==> config.mk <==
export PLATFORM = ihp-sg13g2
export DESIGN_NAME = uart_tx_mmio
export DESIGN_NICKNAME = d
export VERILOG_FILES = /design/src/rtl/uart_tx_mmio.sv
export SDC_FILE = /design/constraint.sdc
export NUM_CORES = 1
export LEC_CHECK = 0
export BUFFER_PORTS_ARGS = -buffer_cell sg13g2_buf_2
export CAP_MARGIN = 10
export CORE_UTILIZATION = 40
export CTS_CLUSTER_DIAMETER = 40
export DETAILED_ROUTE_END_ITERATION = 12
export GPL_TIMING_DRIVEN = 0
export RECOVER_POWER = 50
export SLEW_MARGIN = 20
export SYNTH_ARGS = -nofsm -noshare
export SYNTH_HDL_FRONTEND = slang
export SYNTH_SLANG_ARGS = --single-unit
==> constraint.sdc <==
create_clock -name clk -period 5.5 [get_ports clk]
set_input_delay 1.375 -clock clk [delete_from_list [all_inputs] [get_ports clk]]
set_output_delay 1.375 -clock clk [all_outputs]
set_load 0.02 [all_outputs]
==> src/rtl/uart_tx_mmio.sv <==
// Memory-mapped UART transmitter: bytes stored to TXDATA queue in a FIFO and go out 8N1 on uart_tx.
// Define UART_TX_PARITY_EN to add an even parity bit (8E1) and report it in STATUS bit4.
module uart_tx_mmio #(
    parameter int unsigned CLK_FREQ   = 25000000,
    parameter int unsigned BIT_RATE   = 115200,
    parameter logic [31:0] BASE_ADDR  = 32'h80000000,
    parameter int unsigned FIFO_DEPTH = 8
) (
    input  logic        clk,
    input  logic        reset,
    input  logic        memory_read,
    input  logic        memory_write,
    input  logic [31:0] address,
    input  logic [31:0] write_data,
    output logic [31:0] read_data,
    output logic        uart_tx
);
    localparam int unsigned CLKS_PER_BIT = CLK_FREQ / BIT_RATE;
    localparam int PTR_W  = $clog2(FIFO_DEPTH);
    localparam int CNT_W  = PTR_W + 1;
    localparam int BAUD_W = $clog2(CLKS_PER_BIT);
    localparam logic [BAUD_W-1:0] BAUD_LAST = BAUD_W'(CLKS_PER_BIT - 1);
    localparam logic [CNT_W-1:0]  CNT_FULL  = CNT_W'(FIFO_DEPTH);

`ifdef UART_TX_PARITY_EN
    typedef enum logic [2:0] {IDLE, START, DATA, PARITY, STOP} state_t;
    localparam logic PARITY_FLAG = 1'b1;
`else
    typedef enum logic [2:0] {IDLE, START, DATA, STOP} state_t;
    localparam logic PARITY_FLAG = 1'b0;
`endif

    logic [7:0]        fifo_mem [FIFO_DEPTH];
    logic [PTR_W-1:0]  wr_ptr, rd_ptr;
    logic [CNT_W-1:0]  count;
    logic              overflow;
    logic              sel, push_req, push, pop, full, empty, ovf_clear, busy;
    logic [31:0]       status;

    state_t            state_q, state_d;
    logic [BAUD_W-1:0] baud_q, baud_d;
    logic [2:0]        bit_idx_q, bit_idx_d;
    logic [7:0]        shift_q, shift_d;
    logic              bit_done;
    logic              tx;
`ifdef UART_TX_PARITY_EN
    logic              parity_q;
`endif
    logic              unused_bits;

    assign sel       = (address[31:3] == BASE_ADDR[31:3]);
    assign full      = (count == CNT_FULL);
    assign empty     = (count == '0);
    assign push_req  = sel && memory_write && !address[2];
    assign push      = push_req && !full;
    assign ovf_clear = sel && memory_write && address[2] && write_data[3];
    assign busy      = (state_q != IDLE);
    assign bit_done  = (baud_q == BAUD_LAST);
    assign status    = {17'b0, 7'(count), 3'b0, PARITY_FLAG, overflow, busy, empty, full};
    assign read_data = (sel && memory_read && address[2]) ? status : 32'h0;
    assign uart_tx   = tx;
    assign unused_bits = &{1'b0, address[1:0], write_data[31:8]};

    // A push against a full FIFO is dropped even if the transmitter pops on the same edge.
    always_ff @(posedge clk) begin
        if (!reset) begin
            wr_ptr   <= '0;
            rd_ptr   <= '0;
            count    <= '0;
            overflow <= 1'b0;
        end else begin
            if (push) begin
                fifo_mem[wr_ptr] <= write_data[7:0];
                wr_ptr           <= wr_ptr + PTR_W'(1);
            end
            if (pop) begin
                rd_ptr <= rd_ptr + PTR_W'(1);
            end
            case ({push, pop})
                2'b10:   count <= count + CNT_W'(1);
                2'b01:   count <= count - CNT_W'(1);
                default: count <= count;
            endcase
            if (push_req && full) begin
                overflow <= 1'b1;
            end else if (ovf_clear) begin
                overflow <= 1'b0;
            end
        end
    end

    always_ff @(posedge clk) begin
        if (!reset) begin
            state_q   <= IDLE;
            baud_q    <= '0;
            bit_idx_q <= '0;
            shift_q   <= '0;
        end else begin
            state_q   <= state_d;
            baud_q    <= baud_d;
            bit_idx_q <= bit_idx_d;
            shift_q   <= shift_d;
        end
    end

`ifdef UART_TX_PARITY_EN
    always_ff @(posedge clk) begin
        if (!reset) begin
            parity_q <= 1'b0;
        end else if (pop) begin
            parity_q <= ^fifo_mem[rd_ptr];
        end
    end
`endif

    // Baud counter restarts at every bit boundary; IDLE pops on the same edge it leaves.
    always_comb begin
        state_d   = state_q;
        baud_d    = bit_done ? '0 : baud_q + BAUD_W'(1);
        bit_idx_d = bit_idx_q;
        shift_d   = shift_q;
        pop       = 1'b0;
        tx        = 1'b1;
        case (state_q)
            IDLE: begin
                baud_d = '0;
                if (!empty) begin
                    pop     = 1'b1;
                    shift_d = fifo_mem[rd_ptr];
                    state_d = START;
                end
            end
            START: begin
                tx = 1'b0;
                if (bit_done) begin
                    state_d   = DATA;
                    bit_idx_d = '0;
                end
            end
            DATA: begin
                tx = shift_q[0];
                if (bit_done) begin
                    shift_d   = {1'b0, shift_q[7:1]};
                    bit_idx_d = bit_idx_q + 3'd1;
                    if (bit_idx_q == 3'd7) begin
`ifdef UART_TX_PARITY_EN
                        state_d = PARITY;
`else
                        state_d = STOP;
`endif
                    end
                end
            end
`ifdef UART_TX_PARITY_EN
            PARITY: begin
                tx = parity_q;
                if (bit_done) begin
                    state_d = STOP;
                end
            end
`endif
            STOP: begin
                tx = 1'b1;
                if (bit_done) begin
                    state_d = IDLE;
                end
            end
            default: begin
                state_d = IDLE;
            end
        endcase
    end
endmodule

==> out/qor.tcl, run 1 <==
set qor(max_slew_margin_pct) 81.8
set qor(synth_top_cell_area_share_pct) 52.7
set qor(rows) 39
set qor(overall_power_after_layout_mw) 1.95
set qor(fp.coreArea_um2) 22300
set qor(synth.area.top_cells) {dfrbpq_1 (53%), mux2_1 (14%), mux4_1 (6.6%)}
set qor(area_growth_pct) 22.9
set qor(hold_viol) 0
set qor(post-route-drc-count) 0
set qor(cp_cell_sequence) {buf_1, or4_1, nor4_1, and3_1, buf_1, and3_2, buf_2, and3_1, buf_2}
set qor(grt_use_total_pct) 6.50
set qor(antenna_found_initial) 0
set qor(timing.hold.worst_endpoint) {shift_q[2]}
set qor(detailedRoute.firstPassIterationCount) 4
set qor(dp_worst_slack_ns) 1.49
set qor(rsz0062_at_grt) {no}
set qor(numClockSinks) 99
set qor(n_fill_cell) 1216
set qor(critical_path.reg2reg.startpoint) {state_q[1]}
set qor(path_clk_slew_ns) 0.03
set qor(timing.critical_path.required_ns) 4.12
set qor(ys.warnings.count) 1
set qor(tap_cells) 0
set qor(final_min_period_over_clock_period_pct) 76.6
set qor(r2r_setup_slack_ns) 3.73
set qor(clock-skew-final_ns) 0.0124
set qor(cell_count_of_the_worst_reg_to_reg_path) 11
set qor(global_route_metal4_utilization_pct) 0
set qor(clk-insertion-delay-late_ns) 0.30
set qor(cts.hold.buffers_added) 0
set qor(mappedNetlistArea_um2) 9200
set qor(global_route_wire_length_before_repair_um) 25500
set qor(fin_ws_ns) 1.29
set qor(floorplan.die_area_um2) 34800
set qor(port_buffers) 41
set qor(fanout_violations) 1
set qor(detail-route-antenna-nets) 0
set qor(p_seq_share_pct) 52.1
set qor(startpoint_type) {primary input}
set qor(fin_setup_tns_ns) 0
set qor(largest_fanout_on_the_critical_path) 8
set qor(place_congestion) 0.452
set qor(cts.root.buffer_cell) {buf_8}
set qor(crit_path_end_kind) {primary output}
set qor(share_comb_of_total_power_pct) 14.0
set qor(crit_path_top_delay_cell) {nor4_1}
set qor(slew_violations) 0
set qor(grt_max_degree) 17
set qor(post_cts_resized) 0
set qor(postSynthAreaPerCell_um2) 20.6
set qor(maxCapViolations) 0
set qor(max_vdd_drop_uv) 2190
set qor(hold_path_class) {reg2reg}
set qor(critical_setup_path_class) {in2out}
set qor(synth_seq_area_share_pct) 52.7
set qor(drive_gt1_share_pct) 10.6
set qor(maximum_root_to_sink_buffer_count) 2
set qor(net-switching-power_uw) 362
set qor(number_of_clock_buffers_inserted_by_tritoncts) 17
set qor(timing.fmax_ghz) 0.237
set qor(timing.final.crit_period_ns) 4.21
set qor(busiest_layer) {Metal2}
set qor(first_global_vias) 3750
set qor(synthesized_netlist_cell_count) 446
set qor(global_route.usage.metal2_pct) 17.1
set qor(synth_top_area_cell) {dfrbpq_1}
set qor(mostFrequentLayoutCells) {dfrbpq_1 (99), tiehi (99), mux2_1 (73)}
set qor(power.density_nw_per_um2) 172
set qor(start_util_pct) 41.3
set qor(regToRegEndpoint) {count[1]}
set qor(worstMarginPinSlew_ns) 0.457
set qor(final_hold_slack_ns) 0.294
set qor(hold_path.startpoint) {shift_q[2]}
set qor(num_antenna_cells) 0
set qor(switching_portion_of_total_power_pct) 18.6
set qor(vias_per_cell) 5.42
set qor(clockPowerShare_pct) 33.9
set qor(chipWidth_um) 187
set qor(ctsHtreeMaxLevel) 4
set qor(internal_power_mw) 1.59
set qor(tritoncts_clock_tree) {built}
set qor(finalNetCount) 709
set qor(worst_ep_arrival_time_ns) 2.84
set qor(cts_setup_buffers) 0
set qor(routed-via-count) 3531
set qor(grt_remaining_overflow) 0
set qor(synth.ff_latch_count) 99
set qor(hpwl_um) 12600
set qor(yosys_most_used_dff) {dfrbpq_1}
set qor(violations) {fanout limit}
set qor(cell_depth_of_the_worst_hold_path) 2
set qor(fp.dieH_um) 187
set qor(worst_path_largest_cell_delay_ns) 0.39
set qor(leakagePower_nw) 750
set qor(drt_iter0_markers) 185
set qor(ioPinCount) 101
set qor(finalSetupViolCount) 0
set qor(routedWlPerCell_um) 25.2
set qor(run_status) {complete, but fails checks}
set qor(totalWireLength_um) 16400
set qor(grtUsagemetal3_pct) 9.70
set qor(ys_types) 34
synth_stat cells, types with 9 or more instances:
cell       n
nor3_1     9
buf_1     50
nand4_1   12
mux2_1    73
mux4_1    16
nand3_1   14
dfrbpq_1  99
and2_1    11
a21oi_1   11
nor2_1    28
nand2_1   19
o21ai_1   16
inv_1     11
worst max-delay path by stage:
stage | startpoint | endpoint | slack, ns
after global routing | address[16] | read_data[0] | 1.17
after CTS | address[16] | read_data[0] | 1.49
final | address[16] | read_data[0] | 1.29
after detailed placement | address[16] | read_data[0] | 1.49
after global placement | address[16] | read_data[0] | 1.50
after floorplan | address[16] | read_data[0] | 1.70
registers in the layout, summed over array words and instances, names as in the netlist, named ones only:
name and flops:
rd_ptr 3, overflow 1, state_q 2, baud_q 8, shift_q 8, count 4
bit_idx_q 3, fifo_mem 64, wr_ptr 3
power by group through the flow:
stage	registers, mW	clock network, mW	logic [mW]
4_1_cts	1.02	0.672	0.270
2_1_floorplan	1.02	0	0.213
6_report	1.02	0.661	0.272
5_1_grt	1.02	0.700	0.296
3_3_place_gp	1.02	0	0.259
3_5_place_dp	1.02	0	0.270
metrics by stage:
step / util [%] / std cells / area [um^2]
after detailed placement: 47.4 / 622 / 10600
after floorplan: - / 567 / 10100
after global placement: 46.9 / 608 / 10500
after CTS: 51.0 / 652 / 11400
final: 50.7 / 652 / 11300
after global routing: 50.7 / 652 / 11300
cell families (layout without fill, tap and decap cells):
| family | after synthesis | after routing | share of synthesized area [%] |
|---|---|---|---|
| xor+xnor | 12 | 12 | 1.89 |
| mux | 89 | 89 | 21.0 |
| compound gates | 36 | 36 | 3.94 |
| other cells | 2 | 123 | 0.158 |
| simple gates | 132 | 132 | 13.6 |
| buf+inv | 76 | 161 | 6.70 |
| flops | 99 | 99 | 52.7 |
routing by layer:
metal / wire length [um] / share of wire, % / vias up
Metal3: 6940 / 42 / 34
Metal5: 0 / 0 / -
Metal1: - / - / 1924
Metal2: 9190 / 56 / 1573
Metal4: 290 / 1.8 / 0
final cells by class:
class | instances | area [um^2] | area share, %
Timing Repair Buffer | 55 | 472 | 4.17
Buffer | 65 | 504 | 4.46
Clock inverter | 13 | 70.8 | 0.626
Sequential cell | 99 | 4850 | 42.9
Inverter | 11 | 59.9 | 0.529
Tie cell | 123 | 893 | 7.89
Multi-Input combinational cell | 269 | 3710 | 32.8
Clock buffer | 17 | 749 | 6.63
worst max-delay path: cells and delay by family:
family	cells	cell delay, ns
and+or+nand+nor	5	1.08
buffers and inverters	4	0.38
Note: power is estimated with default switching activity, not from simulation.
==> run 2, diff against run 1 <==
==> constraint.sdc (replaced) <==
create_clock -name clk -period 4.1 [get_ports clk]
set_input_delay 1.025 -clock clk [delete_from_list [all_inputs] [get_ports clk]]
set_output_delay 1.025 -clock clk [all_outputs]
set_load 0.02 [all_outputs]
==> run 2 against run 1 <==
Against the previous run: the run still ends with fanout limit unresolved; final area barely moved; clock skew barely moved; clock-buffer cell count did not move; cell count did not move; utilization barely moved; clock power rose by 34%; register-to-register slack got worse by 1.5 ns; die area did not move; largest cell class unchanged; largest power group unchanged.
==> out/qor.tcl, run 2 (synthesized netlist as in run 1, its figures left out) <==
set qor(run_status) {complete, but fails checks}
set qor(violations) {fanout limit}
set qor(number_of_clock_buffers_inserted_by_tritoncts) 17 ;# unchanged
set qor(worstMarginPinSlew_ns) 0.457 ;# unchanged
set qor(cp_top_family) {simple AND/OR/NAND/NOR gates}
set qor(port_buffers) 41 ;# unchanged
set qor(crit_path_top_delay_cell) {nor4_1}
set qor(first_global_vias) 3750 ;# unchanged
set qor(p_seq_share_pct) 52.2 ;# about the same
set qor(worst_path_largest_cell_delay_ns) 0.39 ;# about the same
set qor(drt_iter0_markers) 186 ;# +0.54%
set qor(grt_use_total_pct) 6.50 ;# unchanged
set qor(num_antenna_cells) 0 ;# unchanged
set qor(hpwl_um) 12600 ;# unchanged
set qor(place_congestion) 0.452 ;# unchanged
set qor(cts_setup_buffers) 0 ;# unchanged
set qor(maximum_root_to_sink_buffer_count) 2 ;# unchanged
set qor(startpoint_type) {primary input}
set qor(fp.coreArea_um2) 22300 ;# unchanged
set qor(routed-via-count) 3545 ;# +0.40%
set qor(cts.root.buffer_cell) {buf_8}
set qor(clockPowerShare_pct) 34.0 ;# about the same
set qor(tap_cells) 0 ;# unchanged
set qor(max_vdd_drop_uv) 2930 ;# +34%
set qor(cts.hold.buffers_added) 0 ;# unchanged
set qor(max_slew_margin_pct) 81.8 ;# unchanged
set qor(share_comb_of_total_power_pct) 13.8 ;# -0.2 points
set qor(antenna_found_initial) 0 ;# unchanged
set qor(timing.critical_path.required_ns) 3.07 ;# -1.05 ns
set qor(rows) 39 ;# unchanged
set qor(routedWlPerCell_um) 25.2 ;# +0.23%
set qor(rsz0062_at_grt) {no}
set qor(timing.final.crit_period_ns) 3.51
set qor(maxCapViolations) 0 ;# unchanged
set qor(fanout_violations) 1 ;# unchanged
set qor(max_flop_register) {fifo_mem}
set qor(path_clk_slew_ns) 0.03 ;# about the same
set qor(timing.fmax_ghz) 0.285
set qor(fp.dieH_um) 187 ;# unchanged
set qor(power.density_nw_per_um2) 231 ;# +34%
set qor(grt_remaining_overflow) 0 ;# unchanged
set qor(area.sequential_um2) 4850 ;# unchanged
set qor(internal_power_mw) 2.12 ;# +34%
set qor(final_area_um2) 11300 ;# about the same
set qor(net-switching-power_uw) 487 ;# +34%
set qor(clk-insertion-delay-late_ns) 0.30 ;# about the same
set qor(largest_fanout_on_the_critical_path) 8 ;# unchanged
set qor(hold_path_class) {reg2reg}
set qor(fin_setup_tns_ns) 0 ;# unchanged
set qor(critical_path_buf_inv_count) 4 ;# unchanged
set qor(final_core_utilization_pct) 50.7 ;# about the same
set qor(global_route_metal4_utilization_pct) 0 ;# unchanged
set qor(grt_max_degree) 17 ;# unchanged
set qor(totalWireLength_um) 16500 ;# +0.23%
set qor(global_route_wire_length_before_repair_um) 25500 ;# unchanged
set qor(mostFrequentLayoutCells) {dfrbpq_1 (99), tiehi (99), buf_1 (75)}
set qor(critical_setup_path_class) {in2out}
set qor(global_route.usage.metal2_pct) 17.1 ;# unchanged
set qor(final_min_period_over_clock_period_pct) 85.6
set qor(cp_cell_sequence) {buf_1, or4_1, nor4_1, and3_1, buf_1, and3_2, buf_2, and3_1, buf_2}
set qor(dpl-instance-area_um2) 10600 ;# unchanged
set qor(worst_ep_arrival_time_ns) 2.49 ;# -0.35 ns
set qor(multi_input_logic_area_um2) 3710 ;# unchanged
set qor(post_cts_resized) 0 ;# unchanged
set qor(leakagePower_nw) 750 ;# about the same
set qor(grtUsagemetal3_pct) 9.70 ;# unchanged
set qor(busiest_layer) {Metal2}
set qor(start_util_pct) 41.3 ;# unchanged
set qor(detail-route-antenna-nets) 0 ;# unchanged
set qor(n_fill_cell) 1218 ;# +0.16%
set qor(numClockSinks) 99 ;# unchanged
set qor(drive_gt1_share_pct) 9.97 ;# -0.61 points
set qor(clock-skew-final_ns) 0.0123 ;# -0.0000539 ns
set qor(chipWidth_um) 187 ;# unchanged
set qor(vias_per_cell) 5.44 ;# +0.40%
set qor(flip_flop_count_of_the_largest_register_all_copies_and_words_added) 64 ;# unchanged
set qor(detailedRoute.firstPassIterationCount) 4 ;# unchanged
set qor(floorplan.die_area_um2) 34800 ;# unchanged
set qor(slew_violations) 0 ;# unchanged
set qor(ioPinCount) 101 ;# unchanged
set qor(post-route-drc-count) 0 ;# unchanged
set qor(area_growth_pct) 22.8 ;# about the same
set qor(finalSetupViolCount) 0 ;# unchanged
set qor(dr_wl_metal4_um) 341 ;# +18%
set qor(hold_viol) 0 ;# unchanged
set qor(crit_path_end_kind) {primary output}
set qor(routedLengthmetal2_um) 9150 ;# -0.51%
set qor(switching_portion_of_total_power_pct) 18.6 ;# +0.054 points
set qor(reg.largest.list) {fifo_mem (64), baud_q (8), shift_q (8)}
set qor(ctsHtreeMaxLevel) 4 ;# unchanged
set qor(finalNetCount) 709 ;# unchanged
set qor(metal3_wirelength_um) 6970 ;# +0.50%
set qor(tritoncts_clock_tree) {built}
## run 2: area by class of cell
class | instances | share of cell area (%)
Buffer | 65 | 4.40
Clock buffer | 17 | 6.63
Clock inverter | 13 | 0.626
Inverter | 11 | 0.530
Multi-Input combinational cell | 269 | 32.8
Sequential cell | 99 | 42.9
Tie cell | 123 | 7.90
Timing Repair Buffer | 55 | 4.17
## run 2: path summary, 6_finish.rpt
| check | slack (ns) | from | depth (start not counted) | end |
|---|---|---|---|---|
| worst max register to register | 2.27 | flop | 7 | shift_q[5] |
| worst max-delay path | 0.59 | address[16] | 9 | read_data[0] |
| worst min register to register | 0.29 | shift_q[2] | 2 | shift_q[2] |
| worst min-delay path | 0.29 | shift_q[2] | 2 | shift_q[2] |
## run 2: through the flow
stage	power (mW)	std cells	hold slack, ns	worst slack (ns)
6_report	2.61	652	0.294	0.588
5_1_grt	2.70	652	0.310	0.471
4_1_cts	2.63	652	0.294	0.787
3_5_place_dp	1.74	622	0.286	0.788
3_3_place_gp	1.72	608	0.274	0.795
2_1_floorplan	1.66	567	0.265	1.00
## run 2: power groups by stage
stage               Combinational (mW)  Sequential, mW  Clock [mW]
CTS                              0.363            1.36       0.901
global placement                 0.347            1.37           0
finish                           0.361            1.36       0.889
detailed placement               0.362            1.37           0
global route                     0.394            1.36       0.938
floorplan                        0.285            1.37           0
## run 2: worst reg2reg max path: stages (launching register included)
cell and delay, ns:
dfrbpq_1 0.17, buf_1 0.28, buf_1 0.20, buf_1 0.37
mux4_1 0.33, mux2_1 0.14, a221oi_1 0.15, nor2_1 0.06
## run 2: layer usage
metal,share of wire [%],up-vias
Metal1,-,1924
Metal4,2.1,0
Metal2,56,1575
Metal3,42,46
Metal5,0,-
